This run uses the IHP SG13G2 PDK with a modified .lib file. The gates' delay, capacitance and power values were changed, so the results differ from those of the original IHP SG13G2. The other PDK files (.lef, .gds, wire RC) are unchanged.

<file path="src/rtl/upower_multicycle_ctrl.sv">
// upower_multicycle_ctrl
//   Multi-cycle sequencer for the uPOWER datapath. Steps each instruction
//   through FETCH -> DECODE -> EXEC -> (MEM) -> (WB) and drives the
//   per-state datapath enables. A single memory port is shared between
//   instruction fetch (iord=0) and load/store (iord=1).
//
// Ports
//   clk, rst            rising-edge clock, synchronous active-high reset
//   run                 allow a new fetch to start; 0 parks the FSM in FETCH
//   instr_in[31:0]      instruction word presented by memory during fetch
//   mem_ack             memory access completes this cycle
//   zero_flag           ALU zero; consumed by the datapath branch logic
//   mem_req/mem_we/iord memory request, write strobe, address select
//   ir_write/pc_write   latch IR and PC+4 on the fetch handshake
//   pc_write_cond,beq,bne  conditional branch update and its sense
//   reg_write..reg2     register file / ALU operand controls
//   alu_op[3:0]         0010 add, 0000 and, 0001 or, 0110 sub
//   state[2:0]          current FSM state
//   illegal             sticky trap flag (illegal opcode or memory timeout)
//   retired[CNT_W-1:0]  retired-instruction count, wraps
module upower_multicycle_ctrl #(
  parameter int CNT_W   = 32,
  parameter int TIMEOUT = 15,
  parameter int TO_W    = 4
) (
  input  logic             clk,
  input  logic             rst,
  input  logic             run,
  input  logic [31:0]      instr_in,
  input  logic             mem_ack,
  input  logic             zero_flag,
  output logic             mem_req,
  output logic             mem_we,
  output logic             iord,
  output logic             ir_write,
  output logic             pc_write,
  output logic             pc_write_cond,
  output logic             beq,
  output logic             bne,
  output logic             reg_write,
  output logic             mem_to_reg,
  output logic             alu_src,
  output logic             reg_dst,
  output logic             reg1,
  output logic             reg2,
  output logic [3:0]       alu_op,
  output logic [2:0]       state,
  output logic             illegal,
  output logic [CNT_W-1:0] retired
);

  typedef enum logic [2:0] {
    S_FETCH  = 3'd0,
    S_DECODE = 3'd1,
    S_EXEC   = 3'd2,
    S_MEM    = 3'd3,
    S_WB     = 3'd4,
    S_TRAP   = 3'd7
  } state_e;

  typedef enum logic [3:0] {
    OP_ILL, OP_LD, OP_STD, OP_ADDI, OP_ANDI, OP_ORI,
    OP_ADD, OP_AND, OP_BEQ, OP_BNE
  } op_e;

  localparam logic [TO_W-1:0] TO_LIM = TO_W'(TIMEOUT);

  state_e           state_q, state_d;
  logic [5:0]       opc_q, opc_d;
  logic [9:0]       xo_q, xo_d;
  logic [TO_W-1:0]  to_q, to_d, to_inc;
  logic [CNT_W-1:0] ret_q, ret_d;
  logic             ill_q, ill_d;
  logic             retire;
  logic             to_expire;
  op_e              op;

  // The branch compare and the unused instruction fields are resolved in
  // the datapath; the sequencer only needs opcode and XO.
  logic unused_in;
  assign unused_in = ^{zero_flag, instr_in[25:11], instr_in[0]};

  assign to_inc    = to_q + TO_W'(1);
  assign to_expire = (to_inc == TO_LIM);

  // Instruction class from the latched opcode/XO. Decoded continuously so
  // EXEC/MEM/WB can all derive their controls from the same source.
  always_comb begin
    op = OP_ILL;
    case (opc_q)
      6'd58: op = OP_LD;
      6'd62: op = OP_STD;
      6'd14: op = OP_ADDI;
      6'd28: op = OP_ANDI;
      6'd24: op = OP_ORI;
      6'd16: op = OP_BEQ;
      6'd20: op = OP_BNE;
      6'd31: begin
        if (xo_q == 10'd266)     op = OP_ADD;
        else if (xo_q == 10'd28) op = OP_AND;
        else                     op = OP_ILL;
      end
      default: op = OP_ILL;
    endcase
  end

  // ALU/operand controls are set in EXEC and held through MEM and WB so the
  // datapath sees a stable result while memory and write-back complete.
  always_comb begin
    alu_op  = 4'b0000;
    alu_src = 1'b0;
    reg_dst = 1'b0;
    reg1    = 1'b0;
    reg2    = 1'b0;
    if (state_q == S_EXEC || state_q == S_MEM || state_q == S_WB) begin
      case (op)
        OP_LD, OP_STD, OP_ADDI: begin
          alu_op  = 4'b0010;
          alu_src = 1'b1;
        end
        OP_ANDI: begin
          alu_op  = 4'b0000;
          alu_src = 1'b1;
          reg_dst = 1'b1;
        end
        OP_ORI: begin
          alu_op  = 4'b0001;
          alu_src = 1'b1;
          reg_dst = 1'b1;
        end
        OP_ADD: begin
          alu_op = 4'b0010;
          reg2   = 1'b1;
        end
        OP_AND: begin
          alu_op = 4'b0000;
          reg2   = 1'b1;
        end
        OP_BEQ, OP_BNE: alu_op = 4'b0110;
        default: ;
      endcase
    end
  end

  // Next state and strobes.
  always_comb begin
    state_d       = state_q;
    opc_d         = opc_q;
    xo_d          = xo_q;
    to_d          = to_q;
    ill_d         = ill_q;
    retire        = 1'b0;
    mem_req       = 1'b0;
    mem_we        = 1'b0;
    iord          = 1'b0;
    ir_write      = 1'b0;
    pc_write      = 1'b0;
    pc_write_cond = 1'b0;
    beq           = 1'b0;
    bne           = 1'b0;
    reg_write     = 1'b0;
    mem_to_reg    = 1'b0;

    case (state_q)
      S_FETCH: begin
        // run only gates the start of a fetch; acks while parked are ignored
        if (run) begin
          mem_req = 1'b1;
          if (mem_ack) begin
            ir_write = 1'b1;
            pc_write = 1'b1;
            opc_d    = instr_in[31:26];
            xo_d     = instr_in[10:1];
            to_d     = '0;
            state_d  = S_DECODE;
          end else if (to_expire) begin
            ill_d   = 1'b1;
            state_d = S_TRAP;
          end else begin
            to_d = to_inc;
          end
        end
      end

      S_DECODE: begin
        if (op == OP_ILL) begin
          ill_d   = 1'b1;
          state_d = S_TRAP;
        end else begin
          state_d = S_EXEC;
        end
      end

      S_EXEC: begin
        case (op)
          OP_LD, OP_STD: begin
            to_d    = '0;
            state_d = S_MEM;
          end
          OP_BEQ, OP_BNE: begin
            pc_write_cond = 1'b1;
            beq           = (op == OP_BEQ);
            bne           = (op == OP_BNE);
            retire        = 1'b1;
            to_d          = '0;
            state_d       = S_FETCH;
          end
          default: state_d = S_WB;
        endcase
      end

      S_MEM: begin
        mem_req = 1'b1;
        iord    = 1'b1;
        mem_we  = (op == OP_STD);
        if (mem_ack) begin
          to_d = '0;
          if (op == OP_STD) begin
            retire  = 1'b1;
            state_d = S_FETCH;
          end else begin
            state_d = S_WB;
          end
        end else if (to_expire) begin
          ill_d   = 1'b1;
          state_d = S_TRAP;
        end else begin
          to_d = to_inc;
        end
      end

      S_WB: begin
        reg_write  = 1'b1;
        mem_to_reg = (op == OP_LD);
        retire     = 1'b1;
        to_d       = '0;
        state_d    = S_FETCH;
      end

      S_TRAP: ;  // only rst leaves TRAP

      default: state_d = S_FETCH;
    endcase
  end

  assign ret_d = retire ? ret_q + CNT_W'(1) : ret_q;

  always_ff @(posedge clk) begin
    if (rst) begin
      state_q <= S_FETCH;
      opc_q   <= '0;
      xo_q    <= '0;
      to_q    <= '0;
      ret_q   <= '0;
      ill_q   <= 1'b0;
    end else begin
      state_q <= state_d;
      opc_q   <= opc_d;
      xo_q    <= xo_d;
      to_q    <= to_d;
      ret_q   <= ret_d;
      ill_q   <= ill_d;
    end
  end

  assign state   = state_q;
  assign illegal = ill_q;
  assign retired = ret_q;

endmodule

</file>
<file path="config.mk">
export PLATFORM = ihp-sg13g2
export DESIGN_NAME = upower_multicycle_ctrl
export DESIGN_NICKNAME = d
export VERILOG_FILES = /design/src/rtl/upower_multicycle_ctrl.sv
export SDC_FILE = /design/constraint.sdc
export NUM_CORES = 1
export LEC_CHECK = 0
export ABC_CLOCK_PERIOD_IN_PS = 2300
export BUFFER_PORTS_ARGS = -buffer_cell sg13g2_buf_2
export CELL_PAD_IN_SITES_DETAIL_PLACEMENT = 0
export CELL_PAD_IN_SITES_GLOBAL_PLACEMENT = 1
export CORE_MARGIN = 20
export CORE_UTILIZATION = 35
export DETAILED_ROUTE_END_ITERATION = 7
export LIB_FILES = /design/modified/sg13g2_stdcell_typ_1p20V_25C.lib
export MAX_ROUTING_LAYER = Metal4
export PLACE_DENSITY_LB_ADDON = 0.12
export SETUP_SLACK_MARGIN = 0.2
export SLEW_MARGIN = 25
export SYNTH_ARGS = -nofsm -noshare
export SYNTH_HDL_FRONTEND = slang
export SYNTH_SLANG_ARGS = --single-unit
</file>
<file path="constraint.sdc">
create_clock -name clk -period 2.3 [get_ports clk]
set_input_delay 0.46 -clock clk [delete_from_list [all_inputs] [get_ports clk]]
set_output_delay 0.46 -clock clk [all_outputs]
set_load 0.02 [all_outputs]
</file>
<file path="ihp-sg13g2_excerpts/config.mk">
# Some lines of ihp-sg13g2/config.mk
# A value set with ?= is a default, which the design's own settings replace.
export DONT_USE_CELLS += \
sg13g2_lgcp_1 \
sg13g2_sighold \
sg13g2_slgcp_1 \
sg13g2_dfrbp_2
export IO_PLACER_V ?= Metal2
export IO_PLACER_H ?= Metal3
export CORE_MARGIN ?= 17.5
export PLACE_DENSITY ?= 0.65
export MIN_ROUTING_LAYER    ?= Metal2
export MAX_ROUTING_LAYER    ?= Metal5
</file>
<file path="ihp-sg13g2_excerpts/tech.lef">
# Some lines of ihp-sg13g2/lef/sg13g2_tech.lef
LAYER Metal1
  TYPE ROUTING ;
  DIRECTION HORIZONTAL ;
  PITCH 0.42 ;
  WIDTH 0.16 ;
END Metal1
LAYER Metal2
  TYPE ROUTING ;
  DIRECTION VERTICAL ;
  PITCH 0.48 ;
  WIDTH 0.20 ;
END Metal2
LAYER Metal3
  TYPE ROUTING ;
  DIRECTION HORIZONTAL ;
  PITCH 0.42 ;
  WIDTH 0.20 ;
END Metal3
LAYER Metal4
  TYPE ROUTING ;
  DIRECTION VERTICAL ;
  PITCH 0.48 ;
  WIDTH 0.20 ;
END Metal4
LAYER Metal5
  TYPE ROUTING ;
  DIRECTION HORIZONTAL ;
  PITCH 0.42 ;
  WIDTH 0.20 ;
END Metal5
# Some lines of ihp-sg13g2/lef/sg13g2_stdcell.lef
SITE CoreSite
  CLASS CORE ;
  SIZE 0.48 BY 3.78 ;
END CoreSite
</file>
<file path="ihp-sg13g2_excerpts/setRC.tcl">
# Some lines of ihp-sg13g2/setRC.tcl
# kohm/um and pF/um, for estimates until the routed wires are extracted.
set_layer_rc -layer Metal2 -resistance 2.53519E-03 -capacitance 1.69121E-04
set_layer_rc -layer Metal3 -resistance 1.54329E-03 -capacitance 1.82832E-04
set_layer_rc -layer Metal4 -resistance 6.31424E-04 -capacitance 1.66454E-04
set_layer_rc -layer Metal5 -resistance 6.84051E-04 -capacitance 8.57431E-05
set_wire_rc -signal -resistance 2.07259E-03 -capacitance 1.73072E-04
set_wire_rc -clock -resistance 2.48603E-03 -capacitance 1.44812E-04
</file>
<file path="ihp-sg13g2_excerpts/modified/cells.lib">
/* modified .lib: these are not the original PDK's values */
/* An excerpt, not the whole library; the values are the modified ones that the flow read. Cells:
   for some kinds of gate, the type with the most total area after synthesis of run 1. Some cells of
   the worst setup path after layout of run 1 are included. Some of that path's arcs have their
   delay table, with only the index points near the path's slews and loads. The other tables are
   samples, cut to their first index points. Other cells, attributes and tables are omitted. */
/* /design/modified/sg13g2_stdcell_typ_1p20V_25C.lib (modified) */
library (sg13g2_stdcell_typ_1p20V_25C) {
  delay_model : table_lookup;
  capacitive_load_unit (1,pf);
  leakage_power_unit : "1pW";
  time_unit : "1ns";
  voltage_unit : "1V";
  nom_voltage : 1.2;
  power_lut_template (POWER_7x7ds1) {
    variable_1 : input_transition_time;
    variable_2 : total_output_net_capacitance;
  }
  lu_table_template (TIMING_DELAY_7x7ds1) {
    variable_1 : input_net_transition;
    variable_2 : total_output_net_capacitance;
  }
  power_lut_template (passive_POWER_7x1ds1) {
    variable_1 : input_transition_time;
  }
  cell (sg13g2_a21oi_1) {
    area : 9.072;
    cell_leakage_power : 112.187;
    pin (Y) {
      direction : "output";
      function : "!((A1*A2)+B1)";
      timing () {
        related_pin : "A1";
        timing_sense : negative_unate;
        timing_type : combinational;
        cell_rise (TIMING_DELAY_7x7ds1) {
          index_1 ("0.0186, 0.0966");
          index_2 ("0.001, 0.0234");
          values ( \
            "0.0473793, 0.18049", \
            "0.0733743, 0.213274" \
          );
        }
      }
    }
    pin (A1) {
      direction : "input";
      capacitance : 0.00298378;
      rise_capacitance : 0.00295606;
      fall_capacitance : 0.0030115;
    }
    pin (A2) {
      direction : "input";
      capacitance : 0.003019;
      rise_capacitance : 0.00306486;
      fall_capacitance : 0.00297313;
    }
    pin (B1) {
      direction : "input";
      capacitance : 0.00284951;
      rise_capacitance : 0.00291931;
      fall_capacitance : 0.00277971;
    }
  }
  cell (sg13g2_and2_1) {
    area : 9.072;
    cell_leakage_power : 93.5748;
    pin (X) {
      direction : "output";
      function : "(A*B)";
    }
    pin (A) {
      direction : "input";
      capacitance : 0.00251713;
      rise_capacitance : 0.00251893;
      fall_capacitance : 0.00251533;
    }
    pin (B) {
      direction : "input";
      capacitance : 0.00251076;
      rise_capacitance : 0.0025636;
      fall_capacitance : 0.00245791;
    }
  }
  cell (sg13g2_and2_2) {
    area : 10.8864;
    pin (X) {
      direction : "output";
      function : "(A*B)";
      timing () {
        related_pin : "A";
        timing_sense : positive_unate;
        timing_type : combinational;
        cell_rise (TIMING_DELAY_7x7ds1) {
          index_1 ("0.0186, 0.0966");
          index_2 ("0.001, 0.0468");
          values ( \
            "0.0886472, 0.1727", \
            "0.127917, 0.212879" \
          );
        }
      }
    }
    pin (A) {
      direction : "input";
      capacitance : 0.00251325;
      rise_capacitance : 0.00251721;
      fall_capacitance : 0.00250928;
    }
    pin (B) {
      direction : "input";
      capacitance : 0.00252769;
      rise_capacitance : 0.0025853;
      fall_capacitance : 0.00247008;
    }
  }
  cell (sg13g2_buf_1) {
    area : 7.2576;
    cell_leakage_power : 75.0156;
    pin (X) {
      direction : "output";
      function : "A";
    }
    pin (A) {
      direction : "input";
      capacitance : 0.00242183;
      rise_capacitance : 0.00245322;
      fall_capacitance : 0.00239043;
    }
  }
  cell (sg13g2_buf_2) {
    area : 9.072;
    pin (X) {
      direction : "output";
      function : "A";
      timing () {
        related_pin : "A";
        timing_sense : positive_unate;
        timing_type : combinational;
        cell_rise (TIMING_DELAY_7x7ds1) {
          index_1 ("0.0186, 0.0966, 0.174, 0.3294, 0.6408");
          index_2 ("0.001, 0.0468");
          values ( \
            "0.0622358, 0.140084", \
            "0.103794, 0.182843", \
            "0.130684, 0.211376", \
            "0.169599, 0.254986", \
            "0.22304, 0.319401" \
          );
        }
      }
    }
    pin (A) {
      direction : "input";
      capacitance : 0.00280261;
      rise_capacitance : 0.00284941;
      fall_capacitance : 0.00275581;
    }
  }
  cell (sg13g2_dfrbpq_1) {
    area : 48.9888;
    cell_leakage_power : 270.573;
    pin (Q) {
      direction : "output";
      function : "IQ";
    }
    pin (CLK) {
      direction : "input";
      capacitance : 0.00216035;
      rise_capacitance : 0.00231609;
      fall_capacitance : 0.00197865;
      internal_power () {
        rise_power (passive_POWER_7x1ds1) {
          index_1 ("0.0186, 0.0966");
          values ( \
            "0.0111573, 0.0107671" \
          );
        }
      }
    }
    pin (D) {
      direction : "input";
      capacitance : 0.0011073;
      rise_capacitance : 0.00109943;
      fall_capacitance : 0.00111518;
    }
    pin (RESET_B) {
      direction : "input";
      capacitance : 0.00396759;
      rise_capacitance : 0.00397534;
      fall_capacitance : 0.00396114;
    }
    ff (IQ,IQN) {
      clear : "RESET_B'";
      clocked_on : "CLK";
      next_state : "D";
    }
  }
  cell (sg13g2_dfrbpq_2) {
    area : 50.8032;
    pin (Q) {
      direction : "output";
      function : "IQ";
      timing () {
        related_pin : "CLK";
        timing_sense : non_unate;
        timing_type : rising_edge;
        cell_rise (TIMING_DELAY_7x7ds1) {
          index_1 ("0.0186, 0.0966");
          index_2 ("0.001, 0.0468");
          values ( \
            "0.221072, 0.315803", \
            "0.270637, 0.365356" \
          );
        }
      }
    }
    pin (CLK) {
      direction : "input";
      capacitance : 0.00216767;
      rise_capacitance : 0.00232367;
      fall_capacitance : 0.00198565;
    }
    pin (D) {
      direction : "input";
      capacitance : 0.00111016;
      rise_capacitance : 0.0011024;
      fall_capacitance : 0.00111793;
    }
    pin (RESET_B) {
      direction : "input";
      capacitance : 0.00400196;
      rise_capacitance : 0.00401004;
      fall_capacitance : 0.00399523;
    }
    ff (IQ,IQN) {
      clear : "RESET_B'";
      clocked_on : "CLK";
      next_state : "D";
    }
  }
  cell (sg13g2_inv_1) {
    area : 5.4432;
    cell_leakage_power : 34.6518;
    pin (Y) {
      direction : "output";
      function : "!(A)";
      timing () {
        related_pin : "A";
        timing_sense : negative_unate;
        timing_type : combinational;
        cell_rise (TIMING_DELAY_7x7ds1) {
          index_1 ("0.0186, 0.0966, 0.174");
          index_2 ("0.001, 0.0234, 0.039");
          values ( \
            "0.0217986, 0.0899907, 0.135825", \
            "0.0422234, 0.135022, 0.182683", \
            "0.0524269, 0.170692, 0.223911" \
          );
        }
      }
    }
    pin (A) {
      direction : "input";
      capacitance : 0.0029248;
      rise_capacitance : 0.00297758;
      fall_capacitance : 0.00287202;
    }
  }
  cell (sg13g2_mux2_1) {
    area : 18.144;
    cell_leakage_power : 283.29;
    pin (X) {
      direction : "output";
      function : "(!S*A0)+(S*A1)";
      timing () {
        related_pin : "A0";
        timing_sense : positive_unate;
        timing_type : combinational;
        cell_rise (TIMING_DELAY_7x7ds1) {
          index_1 ("0.0186, 0.0966, 0.174");
          index_2 ("0.001, 0.0234");
          values ( \
            "0.0979808, 0.185564", \
            "0.142025, 0.230021", \
            "0.171996, 0.2611" \
          );
        }
      }
      internal_power () {
        related_pin : "S";
        rise_power (POWER_7x7ds1) {
          index_1 ("0.0186, 0.0966, 0.174");
          index_2 ("0.001, 0.0234");
          values ( \
            "0.00780602, 0.00813334", \
            "0.00772747, 0.00803819", \
            "0.00770064, 0.00795047" \
          );
        }
      }
    }
    pin (A0) {
      direction : "input";
      capacitance : 0.00272494;
      rise_capacitance : 0.00276655;
      fall_capacitance : 0.00268332;
    }
    pin (A1) {
      direction : "input";
      capacitance : 0.00282692;
      rise_capacitance : 0.00286836;
      fall_capacitance : 0.00278547;
    }
    pin (S) {
      direction : "input";
      capacitance : 0.0049493;
      rise_capacitance : 0.00499466;
      fall_capacitance : 0.00490395;
    }
  }
  cell (sg13g2_nand2_1) {
    area : 7.2576;
    cell_leakage_power : 44.6851;
    pin (Y) {
      direction : "output";
      function : "!(A*B)";
      internal_power () {
        related_pin : "B";
        rise_power (POWER_7x7ds1) {
          index_1 ("0.0186, 0.0966");
          index_2 ("0.001, 0.0234, 0.039");
          values ( \
            "0.00184142, 0.0019807, 0.0019574", \
            "0.00169741, 0.0018522, 0.0018571" \
          );
        }
      }
    }
    pin (A) {
      direction : "input";
      capacitance : 0.00308795;
      rise_capacitance : 0.00313257;
      fall_capacitance : 0.00304332;
    }
    pin (B) {
      direction : "input";
      capacitance : 0.00318659;
      rise_capacitance : 0.00331275;
      fall_capacitance : 0.00306041;
    }
  }
  cell (sg13g2_nand2b_2) {
    area : 14.5152;
    pin (Y) {
      direction : "output";
      function : "!(!A_N*B)";
      timing () {
        related_pin : "B";
        timing_sense : negative_unate;
        timing_type : combinational;
        cell_fall (TIMING_DELAY_7x7ds1) {
          index_1 ("0.0186, 0.0966, 0.174");
          index_2 ("0.001, 0.0468");
          values ( \
            "0.0261217, 0.122641", \
            "0.046121, 0.161857", \
            "0.0572312, 0.195942" \
          );
        }
      }
    }
    pin (A_N) {
      direction : "input";
      capacitance : 0.00235366;
      rise_capacitance : 0.00238834;
      fall_capacitance : 0.00231899;
    }
    pin (B) {
      direction : "input";
      capacitance : 0.00600876;
      rise_capacitance : 0.00610797;
      fall_capacitance : 0.00590955;
    }
  }
  cell (sg13g2_nor2_1) {
    area : 7.2576;
    cell_leakage_power : 85.4112;
    pin (Y) {
      direction : "output";
      function : "!(A+B)";
    }
    pin (A) {
      direction : "input";
      capacitance : 0.00304068;
      rise_capacitance : 0.00301218;
      fall_capacitance : 0.00306918;
    }
    pin (B) {
      direction : "input";
      capacitance : 0.00291906;
      rise_capacitance : 0.00299277;
      fall_capacitance : 0.00284534;
    }
  }
  cell (sg13g2_nor2b_2) {
    area : 12.7008;
    pin (Y) {
      direction : "output";
      function : "!(A+!B_N)";
      timing () {
        related_pin : "B_N";
        timing_sense : positive_unate;
        timing_type : combinational;
        cell_rise (TIMING_DELAY_7x7ds1) {
          index_1 ("0.0186, 0.0966");
          index_2 ("0.001, 0.0468");
          values ( \
            "0.131191, 0.35735", \
            "0.194695, 0.421052" \
          );
        }
      }
    }
    pin (A) {
      direction : "input";
      capacitance : 0.00567165;
      rise_capacitance : 0.00582798;
      fall_capacitance : 0.00551533;
    }
    pin (B_N) {
      direction : "input";
      capacitance : 0.00268047;
      rise_capacitance : 0.00272502;
      fall_capacitance : 0.00263592;
    }
  }
  cell (sg13g2_o21ai_1) {
    area : 9.072;
    cell_leakage_power : 79.7832;
    pin (Y) {
      direction : "output";
      function : "!((A1+A2)*B1)";
      timing () {
        related_pin : "A1";
        timing_sense : negative_unate;
        timing_type : combinational;
        cell_rise (TIMING_DELAY_7x7ds1) {
          index_1 ("0.0186, 0.0966, 0.174");
          index_2 ("0.001, 0.0234");
          values ( \
            "0.104273, 0.348858", \
            "0.148743, 0.39941", \
            "0.177659, 0.442673" \
          );
        }
      }
    }
    pin (A1) {
      direction : "input";
      capacitance : 0.00296696;
      rise_capacitance : 0.00304848;
      fall_capacitance : 0.00288545;
    }
    pin (A2) {
      direction : "input";
      capacitance : 0.00293973;
      rise_capacitance : 0.00310424;
      fall_capacitance : 0.00277522;
    }
    pin (B1) {
      direction : "input";
      capacitance : 0.00282447;
      rise_capacitance : 0.00290367;
      fall_capacitance : 0.00274528;
    }
  }
  cell (sg13g2_or3_1) {
    area : 12.7008;
    cell_leakage_power : 81.6884;
    pin (X) {
      direction : "output";
      function : "(A+B+C)";
      timing () {
        related_pin : "A";
        timing_sense : positive_unate;
        timing_type : combinational;
        cell_rise (TIMING_DELAY_7x7ds1) {
          index_1 ("0.0186, 0.0966");
          index_2 ("0.001, 0.0234");
          values ( \
            "0.071012, 0.145417", \
            "0.115986, 0.190825" \
          );
        }
      }
    }
    pin (A) {
      direction : "input";
      capacitance : 0.00217915;
      rise_capacitance : 0.00218804;
      fall_capacitance : 0.00217027;
    }
    pin (B) {
      direction : "input";
      capacitance : 0.00212321;
      rise_capacitance : 0.00215408;
      fall_capacitance : 0.00209234;
    }
    pin (C) {
      direction : "input";
      capacitance : 0.00201859;
      rise_capacitance : 0.00209949;
      fall_capacitance : 0.0019377;
    }
  }
  cell (sg13g2_tiehi) {
    area : 7.2576;
    cell_leakage_power : 49.9368;
    pin (L_HI) {
      direction : "output";
      function : "1";
    }
  }
  cell (sg13g2_xnor2_1) {
    area : 14.5152;
    cell_leakage_power : 142.18;
    pin (Y) {
      direction : "output";
      function : "!(A^B)";
      timing () {
        related_pin : "A";
        timing_sense : non_unate;
        timing_type : combinational;
        cell_rise (TIMING_DELAY_7x7ds1) {
          index_1 ("0.0186, 0.0966");
          index_2 ("0.001, 0.0234, 0.039");
          values ( \
            "0.0750666, 0.257253, 0.381359", \
            "0.113074, 0.301645, 0.426253" \
          );
        }
      }
    }
    pin (A) {
      direction : "input";
      capacitance : 0.0059591;
      rise_capacitance : 0.00599428;
      fall_capacitance : 0.00592392;
    }
    pin (B) {
      direction : "input";
      capacitance : 0.00539361;
      rise_capacitance : 0.00541619;
      fall_capacitance : 0.00537103;
    }
  }
}
</file>
Results with the modified .lib:
; ---- Yosys cells after proc, flatten, opt, wreduce, memory -nomap -nowiden
; Index checks and enable logic that the tools add are counted.
[op_classes]
reduce_logical = 17
n_mux = 47
bitwise_logic = 1
eq_ne = 28
add_sub_neg = 2
[ops]
columns = operator, n
row1 = 32-bit by 1-bit adder with 32-bit output (second input constant), 1
row2 = 4-bit case mux with 8 select lines, 1
row3 = 6-bit by 5-bit == test with 1-bit output (second input constant), 5
row4 = 3-bit 2-to-1 mux, 9
row5 = 1-bit 2-to-1 mux, 26
row6 = 4-bit by 3-bit == test with 1-bit output (second input constant), 4
row7 = 4-bit 2-to-1 mux, 4
row8 = 4-bit case mux with 4 select lines, 1
row9 = 3-bit case mux with 5 select lines, 1
row10 = 4-bit == test (second input constant), 3
row11 = 6-bit == test (second input constant), 2
row12 = 10-bit by 5-bit == test with 1-bit output (second input constant), 1
row13 = 10-bit by 9-bit == test with 1-bit output (second input constant), 1
row14 = 3-bit case mux with 3 select lines, 1
row15 = 3-bit AND reduction, 3
row16 = 4-bit by 2-bit == test with 1-bit output (second input constant), 2
row17 = 2-bit OR reduction, 4
row18 = 4-bit OR reduction, 2
row19 = 3-bit by 2-bit == test with 1-bit output (second input constant), 2
row20 = 3-bit == test (second input constant), 2
row21 = 6-bit by 4-bit == test with 1-bit output (second input constant), 1
row22 = 2-bit inequality test (second input constant), 3
row23 = 1-bit case mux with 3 select lines, 2
row24 = 3-bit case mux with 2 select lines, 1
row25 = other kinds (12), 13
[word_totals]
word_cells = 101
output_inout_bits = 54
inputBits = 37
ff_bits = 56

; ---- Longest topological paths before layout
; Gate-level depths: netlist of run 1.
[logic_depth]
word_depth = 8
depth_mapped = 9
ltp_nobuf = 6

; ---- Worst setup path before layout of run 1
; Ideal clock, no wire load.
[synth_path]
kind = register to output
start = reg state_q[2], in the netlist state[2]
end = out pc_write
arrival_time_ns = 1.426
required_ns = 1.840
stages_incl_launch_ff = 7
slack_ns = 0.414
path_buffers = 3
cell_sequence = dfrbpq_1 -> nor2_1 -> nand4_1 -> buf_1 -> inv_1 -> buf_1 -> buf_1
[synth_via]
elab_chain_cells = 2
[synth_lines]
columns = element, line
row1 = start: declaration, 68  ; state_e state_q, state_d;
row2 = start signal: assignment, 257  ; state_q <= state_d;
row3 = 3-bit zero test, n/a
row4 = 1-bit 2-to-1 mux, n/a
row5 = end: declaration, 36  ; output logic pc_write,
; No other way between the ends.

; ---- Worst setup path after layout of run 1
[layout_path]
start = reg opc_q[4]
end = out beq
[layout_via]
elab_chain_cells = 6
word_cells_on_any_way = 14
classes_between = eq/ne: 10 / mux: 3 / reduce/logical: 1
[layout_lines]
columns = element, line
row1 = start: declaration, 69  ; logic [5:0] opc_q, opc_d;
row2 = start signal: assignment, 258  ; opc_q <= opc_d;
row3 = 6-bit by 5-bit == test with 1-bit output (tied with other cells), 90  ; case (opc_q)
row4 = 4-bit case mux with 8 select lines (*), 90
row5 = 4-bit == test (on tied branches), "195, 202"
row6 = 2-bit OR reduction, 195  ; case (op)
row7 = 1-bit 2-to-1 mux (*), 195
row8 = 1-bit 2-to-1 mux (*), 164  ; case (state_q)
row9 = end: declaration, 38  ; output logic beq,
; Mark *: on every way between the ends. The rest lies on a longest branch, timed or not.

; ---- Cells and area after synthesis of run 1, for the excerpt's cell types
[synth_cells_by_type]
columns = lib_cell, n, area_um2
row1 = dfrbpq_1, 56, 2743.4
row2 = mux2_1, 25, 453.6
row3 = nand2_1, 53, 384.7
row4 = nor2_1, 46, 333.8
row5 = a21oi_1, 36, 326.6
row6 = and2_1, 18, 163.3
row7 = buf_1, 20, 145.2
row8 = o21ai_1, 14, 127.0
row9 = inv_1, 19, 103.4
row10 = or3_1, 6, 76.2
row11 = buf_2, 4, 36.3
row12 = nand2b_2, 1, 14.5
row13 = xnor2_1, 1, 14.5
row14 = nor2b_2, 1, 12.7
row15 = tiehi, 1, 7.3
row16 = types not in the excerpt (16), 115, 1237.2
row17 = all cells, 416, 6179.7

; ---- Worst setup path after layout of run 1, arc by arc
; Extracted parasitics: loads include the wires, and delays are computed at the effective capacitance, not at the whole load.
[layout_path_start]
kind = register to output
launch_clk_at_ns = 0.2647
[layout_path_arcs]
columns = lib_cell, pins, edges, input_wire_delay_ns, in_slew_ns, fanout, load_pF, arc_delay_ns, out_arrival_ns
row1 = dfrbpq_2, CLK->Q, rise->rise, 0.0000, 0.0551, 4, 0.0262, 0.2962, 0.5609
row2 = nand2b_2, B->Y, rise->fall, 0.0006, 0.0854, 2, 0.0099, 0.0652, 0.6267
row3 = nor4_2, A->Y, fall->rise, 0.0000, 0.0489, 2, 0.0124, 0.3166, 0.9433
row4 = buf_2, A->X, rise->rise, 0.0002, 0.2714, 2, 0.0074, 0.1668, 1.1103
row5 = and2_2, A->X, rise->rise, 0.0001, 0.0419, 3, 0.0109, 0.1186, 1.2290
row6 = nor2b_2, B_N->Y, rise->rise, 0.0000, 0.0434, 1, 0.0044, 0.1684, 1.3974
row7 = buf_2, A->X, rise->rise, 0.0000, 0.0823, 1, 0.0263, 0.1395, 1.5369
[layout_path_end]
arrival_time_ns = 1.5373
required_ns = 1.8400
slack_ns = 0.3027

Results with the modified .lib:
==> impl_metrics.env, run 1 <==
export IMPL_status="complete, no violations"
export IMPL_io_buffers=71
export IMPL_final_antenna_net_count=0
export IMPL_drt_wl_total_um=12800
export IMPL_end_kind="output port"
export IMPL_finalMaxSlewViolations=0
export IMPL_r2r_start="opc_q[1]"
export IMPL_htree_levels=3
export IMPL_cp_required_ns=1.84
export IMPL_seqPwrFrac=0.711
export IMPL_vias=3115
export IMPL_power_share_clock=0.181
export IMPL_viasPerCell=5.41
export IMPL_io_pins=91
export IMPL_cts_hold_buf=0
export IMPL_ys_seq_area_frac=0.444
export IMPL_nNetsFinal=615
export IMPL_ys_top_cells_by_area="dfrbpq_1 44%, mux2_1 7.3%, nand2_1 6.2%"
export IMPL_final_hold_violation_count=0
export IMPL_intPower_w=0.00160
export IMPL_cp_cell_sequence="nand2b_2 -> nor4_2 -> buf_2 -> and2_2 -> nor2b_2 -> buf_2"
export IMPL_yosys_register_bits=56
export IMPL_cap_violations=0
export IMPL_syn_inst=416
export IMPL_die_y_um=173
export IMPL_wl_metal4_um=163
export IMPL_min_delay_start="instr_in[31]"
export IMPL_taps=0
export IMPL_avgSynthCellArea_sq_um=14.9
export IMPL_max_freq_ghz=0.501
export IMPL_clkSinkCount=56
export IMPL_p_leak_nw=509
export IMPL_drcViolationCount=0
export IMPL_synth_top_area_share=0.444
export IMPL_cts_buffers=9
export IMPL_diodes=0
export IMPL_finalCriticalPeriod_ns=2.00
export IMPL_initial_utilization=0.363
export IMPL_reg2reg_slack_ns=0.35
export IMPL_core_area_sq_mm=0.0170
export IMPL_cts_root_buf="buf_4"
export IMPL_power_switching_w=0.000342
export IMPL_yosys_warnings=1
export IMPL_finalCritPeriodShare=0.868
export IMPL_vdd_drop_max_mv=2.52
export IMPL_tightestPinTransition_ns=0.471
export IMPL_clkTransAtPathRegs_ns=0.06
export IMPL_top_layer="Metal4"
export IMPL_final_common_cell="buf_2"
export IMPL_grt_total_usage=0.0824
export IMPL_hold_path_class="in -> reg"
export IMPL_slowest_stage="nor4_2"
export IMPL_ys_types=31
export IMPL_rows=34
export IMPL_critical_path_class="reg -> out"
export IMPL_grt_pass1_wl_um=20800
export IMPL_stdcell_area_sq_mm=0.00762
export IMPL_finClkSkew_ns=0.0146
export IMPL_firstDrtPassIters=4
export IMPL_swShare=0.176
export IMPL_antenna_found_initial=0
export IMPL_synth_area_sq_mm=0.00618
export IMPL_startpoint_type="flop"
export IMPL_relSlewSlack=0.812
export IMPL_synthFlopType="dfrbpq_1"
export IMPL_pwr_share_comb=0.108
export IMPL_placed_cell_area_sq_mm=0.00734
export IMPL_gr_total_overflow=0
export IMPL_cp_max_fo=4
export IMPL_final_cell_mix="76 x buf_2, 56 x tiehi, 53 x nand2_1, 50 x dfrbpq_1, 45 x nor2_1"
export IMPL_tritoncts="done"
export IMPL_clk_latency_ns=0.27
export IMPL_die_area_sq_mm=0.0299
export IMPL_metal2_length_um=6910
export IMPL_finalSetupTns_ns=0
export IMPL_startpoint="opc_q[4]"
export IMPL_slowest_delay_ns=0.32
export IMPL_grt_setup_unrepaired="true"
export IMPL_cts_buffer_depth=2
export IMPL_hpwl_um=10100
export IMPL_pre_cts_slack_ns=0.173
export IMPL_wl_metal3_um=5700
export IMPL_grt_max_degree=9
export IMPL_worst_slack_ns=0.303
export IMPL_arrival_ns=1.54
export IMPL_setup_violations=0
export IMPL_fp_dieW_um=173
export IMPL_drv_fanout=0
export IMPL_grt_pass1_vias=3396
export IMPL_cp_common_cell="buf_2"
export IMPL_drtIter0Drc=157
export IMPL_yosysTopAreaCell="dfrbpq_1"
export IMPL_syn_to_final_growth_pct=23.3
export IMPL_drive_gt1_frac=0.189
export IMPL_place_gp_congestion=0.630
export IMPL_p_per_area_mw_per_mm2=254
export IMPL_wl_per_cell_um=22.2
-- power by group through the flow --
stage               clock (W)  combinational [W]  sequential, W
CTS                  0.000372           0.000205        0.00138
detailed placement          0           0.000202        0.00140
global placement            0           0.000201        0.00140
floorplan                   0           0.000126        0.00140
finish               0.000351           0.000210        0.00138
global route         0.000406           0.000240        0.00138
-- layout make-up --
cell class | count | area, sq um
clock buffer | 9 | 131
fill | 1098 | 9400
inverter | 19 | 103
multi-input combinational | 314 | 3190
sequential | 56 | 2750
tie | 58 | 421
timing repair buffer | 120 | 1030
-- kinds of logic (layout without fill, tap and decap cells) --
family	count (synthesis)	after routing	share of synthesized area
flip-flops	56	56	0.444
multiplexers	25	25	0.0734
XOR/XNOR	1	1	0.00235
buffers and inverters	44	148	0.0499
AND/OR/NAND/NOR	225	225	0.327
AO/OA/AOI/OAI	63	63	0.101
other	2	58	0.00235
-- state kept, by name, indices dropped and copies added, names as in the netlist --
name	count
illegal	1
opc_q	6
retired	32
state	3
to_q	4
xo_q	10
-- worst max-delay path: cells and delay by family, from the launching register on --
family                 cells  cell delay (ns)
and+or+nand+nor            4             0.68
buffers and inverters      2             0.31
DFF                        1             0.30
-- through the flow --
step                      instances  utilization  hold WS [ns]  power (W)
final                           576        0.448         0.370    0.00194
after global placement          559        0.431         0.351    0.00160
after CTS                       569        0.441         0.357    0.00195
after global routing            576        0.448         0.351    0.00202
after detailed placement        559        0.431         0.355    0.00160
after floorplan                 472            -         0.337    0.00153
-- worst paths after layout --
kind / endpoint / cells past startpoint
worst max-delay path: beq / 6
worst min-delay path: opc_q[5] / 3
worst max register to register: retired[26] / 7
worst min register to register: xo_q[5] / 2
-- synthesized netlist by cell type, types with 3 or more instances --
cell and n:
nand4_1 9, a22oi_1 5, nand3b_1 7, nor3_1 20, dfrbpq_1 56, nand3_1 10, nor2b_1 25, and4_1 4
mux2_1 25, a221oi_1 8, or2_1 4, inv_1 19, nor2_1 46, buf_1 20, buf_2 4, and2_1 18
nor4_1 12, or3_1 6, a21oi_1 36, o21ai_1 14, nor4_2 3, nand2b_1 4, nand2_1 53
-- routing by layer --
metal / vias up / global-route usage
Metal2: 1350 / 0.145
Metal5: - / -
Metal1: 1740 / -
Metal4: 0 / 0
Metal3: 25 / 0.0976
-- timing repair --
| action | in CTS | in global routing |
|---|---|---|
| endpoints found under the setup margin | 6 | 24 |
| pin swaps | 0 | 5 |
| setup buffers | 1 | 7 |
| gates resized for setup | 3 | 15 |
Power figures use the tool's default switching activity.
==> run 2: changes to the inputs <==
--- a/config.mk
+++ b/config.mk
@@ -12,6 +12,7 @@
 export CORE_MARGIN = 20
 export CORE_UTILIZATION = 35
 export DETAILED_ROUTE_END_ITERATION = 7
+export GPL_TIMING_DRIVEN = 0
 export LIB_FILES = /design/modified/sg13g2_stdcell_typ_1p20V_25C.lib
 export MAX_ROUTING_LAYER = Metal4
 export PLACE_DENSITY_LB_ADDON = 0.12
Results with the modified .lib:
==> run 2 against run 1 <==
Design area is 4.7% higher. Final cell count is 3.6% higher. Sequential power hardly changed. Global-route usage is 0.58 points higher. Combinational power is 16% higher. Register-to-register slack worse by 0.03 ns. Critical endpoint is now retired[19].
==> impl_metrics.env, run 2 (synthesized netlist as in run 1, its figures left out) <==
export IMPL_whs_ns=0.366
export IMPL_clk_latency_ns=0.27
export IMPL_startpoint_type="flop"
export IMPL_cp_max_fo=8
export IMPL_slowest_stage="dfrbpq_2"
export IMPL_p_per_area_mw_per_mm2=248
export IMPL_final_hold_violation_count=0
export IMPL_initial_utilization=0.363
export IMPL_die_y_um=173
export IMPL_io_pins=91
export IMPL_final_common_cell="buf_2"
export IMPL_max_freq_ghz=0.505
export IMPL_clkSinkCount=56
export IMPL_nNetsFinal=636
export IMPL_core_area_sq_mm=0.0170
export IMPL_cts_hold_buf=0
export IMPL_relSlewSlack=0.803
export IMPL_htree_levels=3
export IMPL_drive_gt1_frac=0.228
export IMPL_reg2reg_slack_ns=0.32
export IMPL_grt_setup_unrepaired="true"
export IMPL_placed_cell_area_sq_mm=0.00737
export IMPL_grt_max_degree=9
export IMPL_grt_pass1_wl_um=22100
export IMPL_largest_reg_flops=32
export IMPL_die_area_sq_mm=0.0299
export IMPL_crit_cells=8
export IMPL_fillers=1068
export IMPL_wl_per_cell_um=23.6
export IMPL_firstDrtPassIters=5
export IMPL_drtIter0Drc=183
export IMPL_taps=0
export IMPL_vdd_drop_max_mv=2.15
export IMPL_gr_total_overflow=0
export IMPL_finalCriticalPeriod_ns=1.98
export IMPL_tightestPinTransition_ns=0.494
export IMPL_utilization=0.469
export IMPL_cap_violations=0
export IMPL_cts_buffer_depth=2
export IMPL_drcViolationCount=0
export IMPL_top_layer="Metal4"
export IMPL_clkTransAtPathRegs_ns=0.06
export IMPL_multiInputGateArea_sq_mm=0.00330
export IMPL_rows=34
export IMPL_seqCellArea_sq_mm=0.00276
export IMPL_wl_metal4_um=206
export IMPL_diodes=0
export IMPL_min_path_cells=3
export IMPL_final_cell_mix="77 x buf_2, 56 x tiehi, 53 x nand2_1, 53 x buf_1, 47 x dfrbpq_1"
export IMPL_reg2reg_depth=8
export IMPL_status="complete, no violations"
export IMPL_io_buffers=70
export IMPL_p_leak_nw=493
export IMPL_tritoncts="done"
export IMPL_hold_path_class="in -> reg"
export IMPL_grt_pass1_vias=3449
export IMPL_finalCritPeriodShare=0.860
export IMPL_cp_required_ns=2.42
export IMPL_arrival_ns=2.10
export IMPL_cts_buffers=9
export IMPL_metal2_length_um=7550
export IMPL_place_gp_congestion=0.629
export IMPL_final_antenna_net_count=0
export IMPL_critical_path_class="reg -> reg"
export IMPL_hpwl_um=10900
export IMPL_pre_cts_slack_ns=-0.0662
export IMPL_cts_root_buf="buf_4"
export IMPL_critPathBufInv=3
export IMPL_slowest_delay_ns=0.30
export IMPL_drv_fanout=0
export IMPL_finClkSkew_ns=0.00983
export IMPL_drt_wl_total_um=14100
export IMPL_finalSetupTns_ns=0
export IMPL_path_delay_family="simple AND/OR/NAND/NOR gates"
export IMPL_worst_slack_ns=0.322
export IMPL_wl_metal3_um=6310
export IMPL_antenna_found_initial=0
export IMPL_viasPerCell=5.40
export IMPL_end_kind="flop"
export IMPL_finalMaxSlewViolations=0
export IMPL_syn_to_final_growth_pct=29.1
export IMPL_setup_violations=0
export IMPL_fp_dieW_um=173
export IMPL_grt_total_usage=0.0883
export IMPL_vias=3226
export IMPL_cp_cell_sequence="nor2b_2 -> and4_1 -> a221oi_1 -> buf_2 -> buf_8 -> buf_4 -> nor4_2 -> mux2_1"
export IMPL_stdcell_area_sq_mm=0.00798
run 2: worst paths after layout:
check	from	to
min reg2reg	xo_q[5]	xo_q[5]
max reg2reg	opc_q[1]	retired[19]
max	opc_q[1]	retired[19]
min	instr_in[28]	opc_q[2]
run 2: through the flow:
| step | power [W] | instances |
|---|---|---|
| final | 0.00198 | 597 |
| after global routing | 0.00206 | 597 |
| after CTS | 0.00198 | 578 |
| after detailed placement | 0.00161 | 562 |
| after global placement | 0.00160 | 542 |
| after floorplan | 0.00153 | 472 |
run 2: what timing repair did:
item | CTS | global route
pin swaps | 5 | 11
gates resized for setup | 30 | 21
setup buffers | 7 | 19
setup endpoints to repair | 30 | 33
run 2: area by class of cell:
class | count | area share
Buffer | 25 | 0.0287
Clock buffer | 9 | 0.0164
Inverter | 19 | 0.0134
Multi-Input combinational cell | 314 | 0.413
Sequential cell | 56 | 0.346
Tie cell | 58 | 0.0528
Timing Repair Buffer | 116 | 0.129
run 2: layer usage:
layer	GRT usage	vias to the layer above
Metal1	-	1786
Metal5	-	-
Metal3	0.104	58
Metal2	0.155	1382
Metal4	0.000451	0
run 2: worst reg2reg max path, stage delays in order, from the launching register on:
cell	delay [ns]
dfrbpq_2	0.30
nor2b_2	0.22
and4_1	0.27
a221oi_1	0.15
buf_2	0.15
buf_8	0.09
buf_4	0.12
nor4_2	0.27
mux2_1	0.26
run 2: where the power goes:
group | internal, W | switching, W
clock network | 0.000158 | 0.000196
logic | 0.0000956 | 0.000148
registers | 0.00136 | 0.0000176
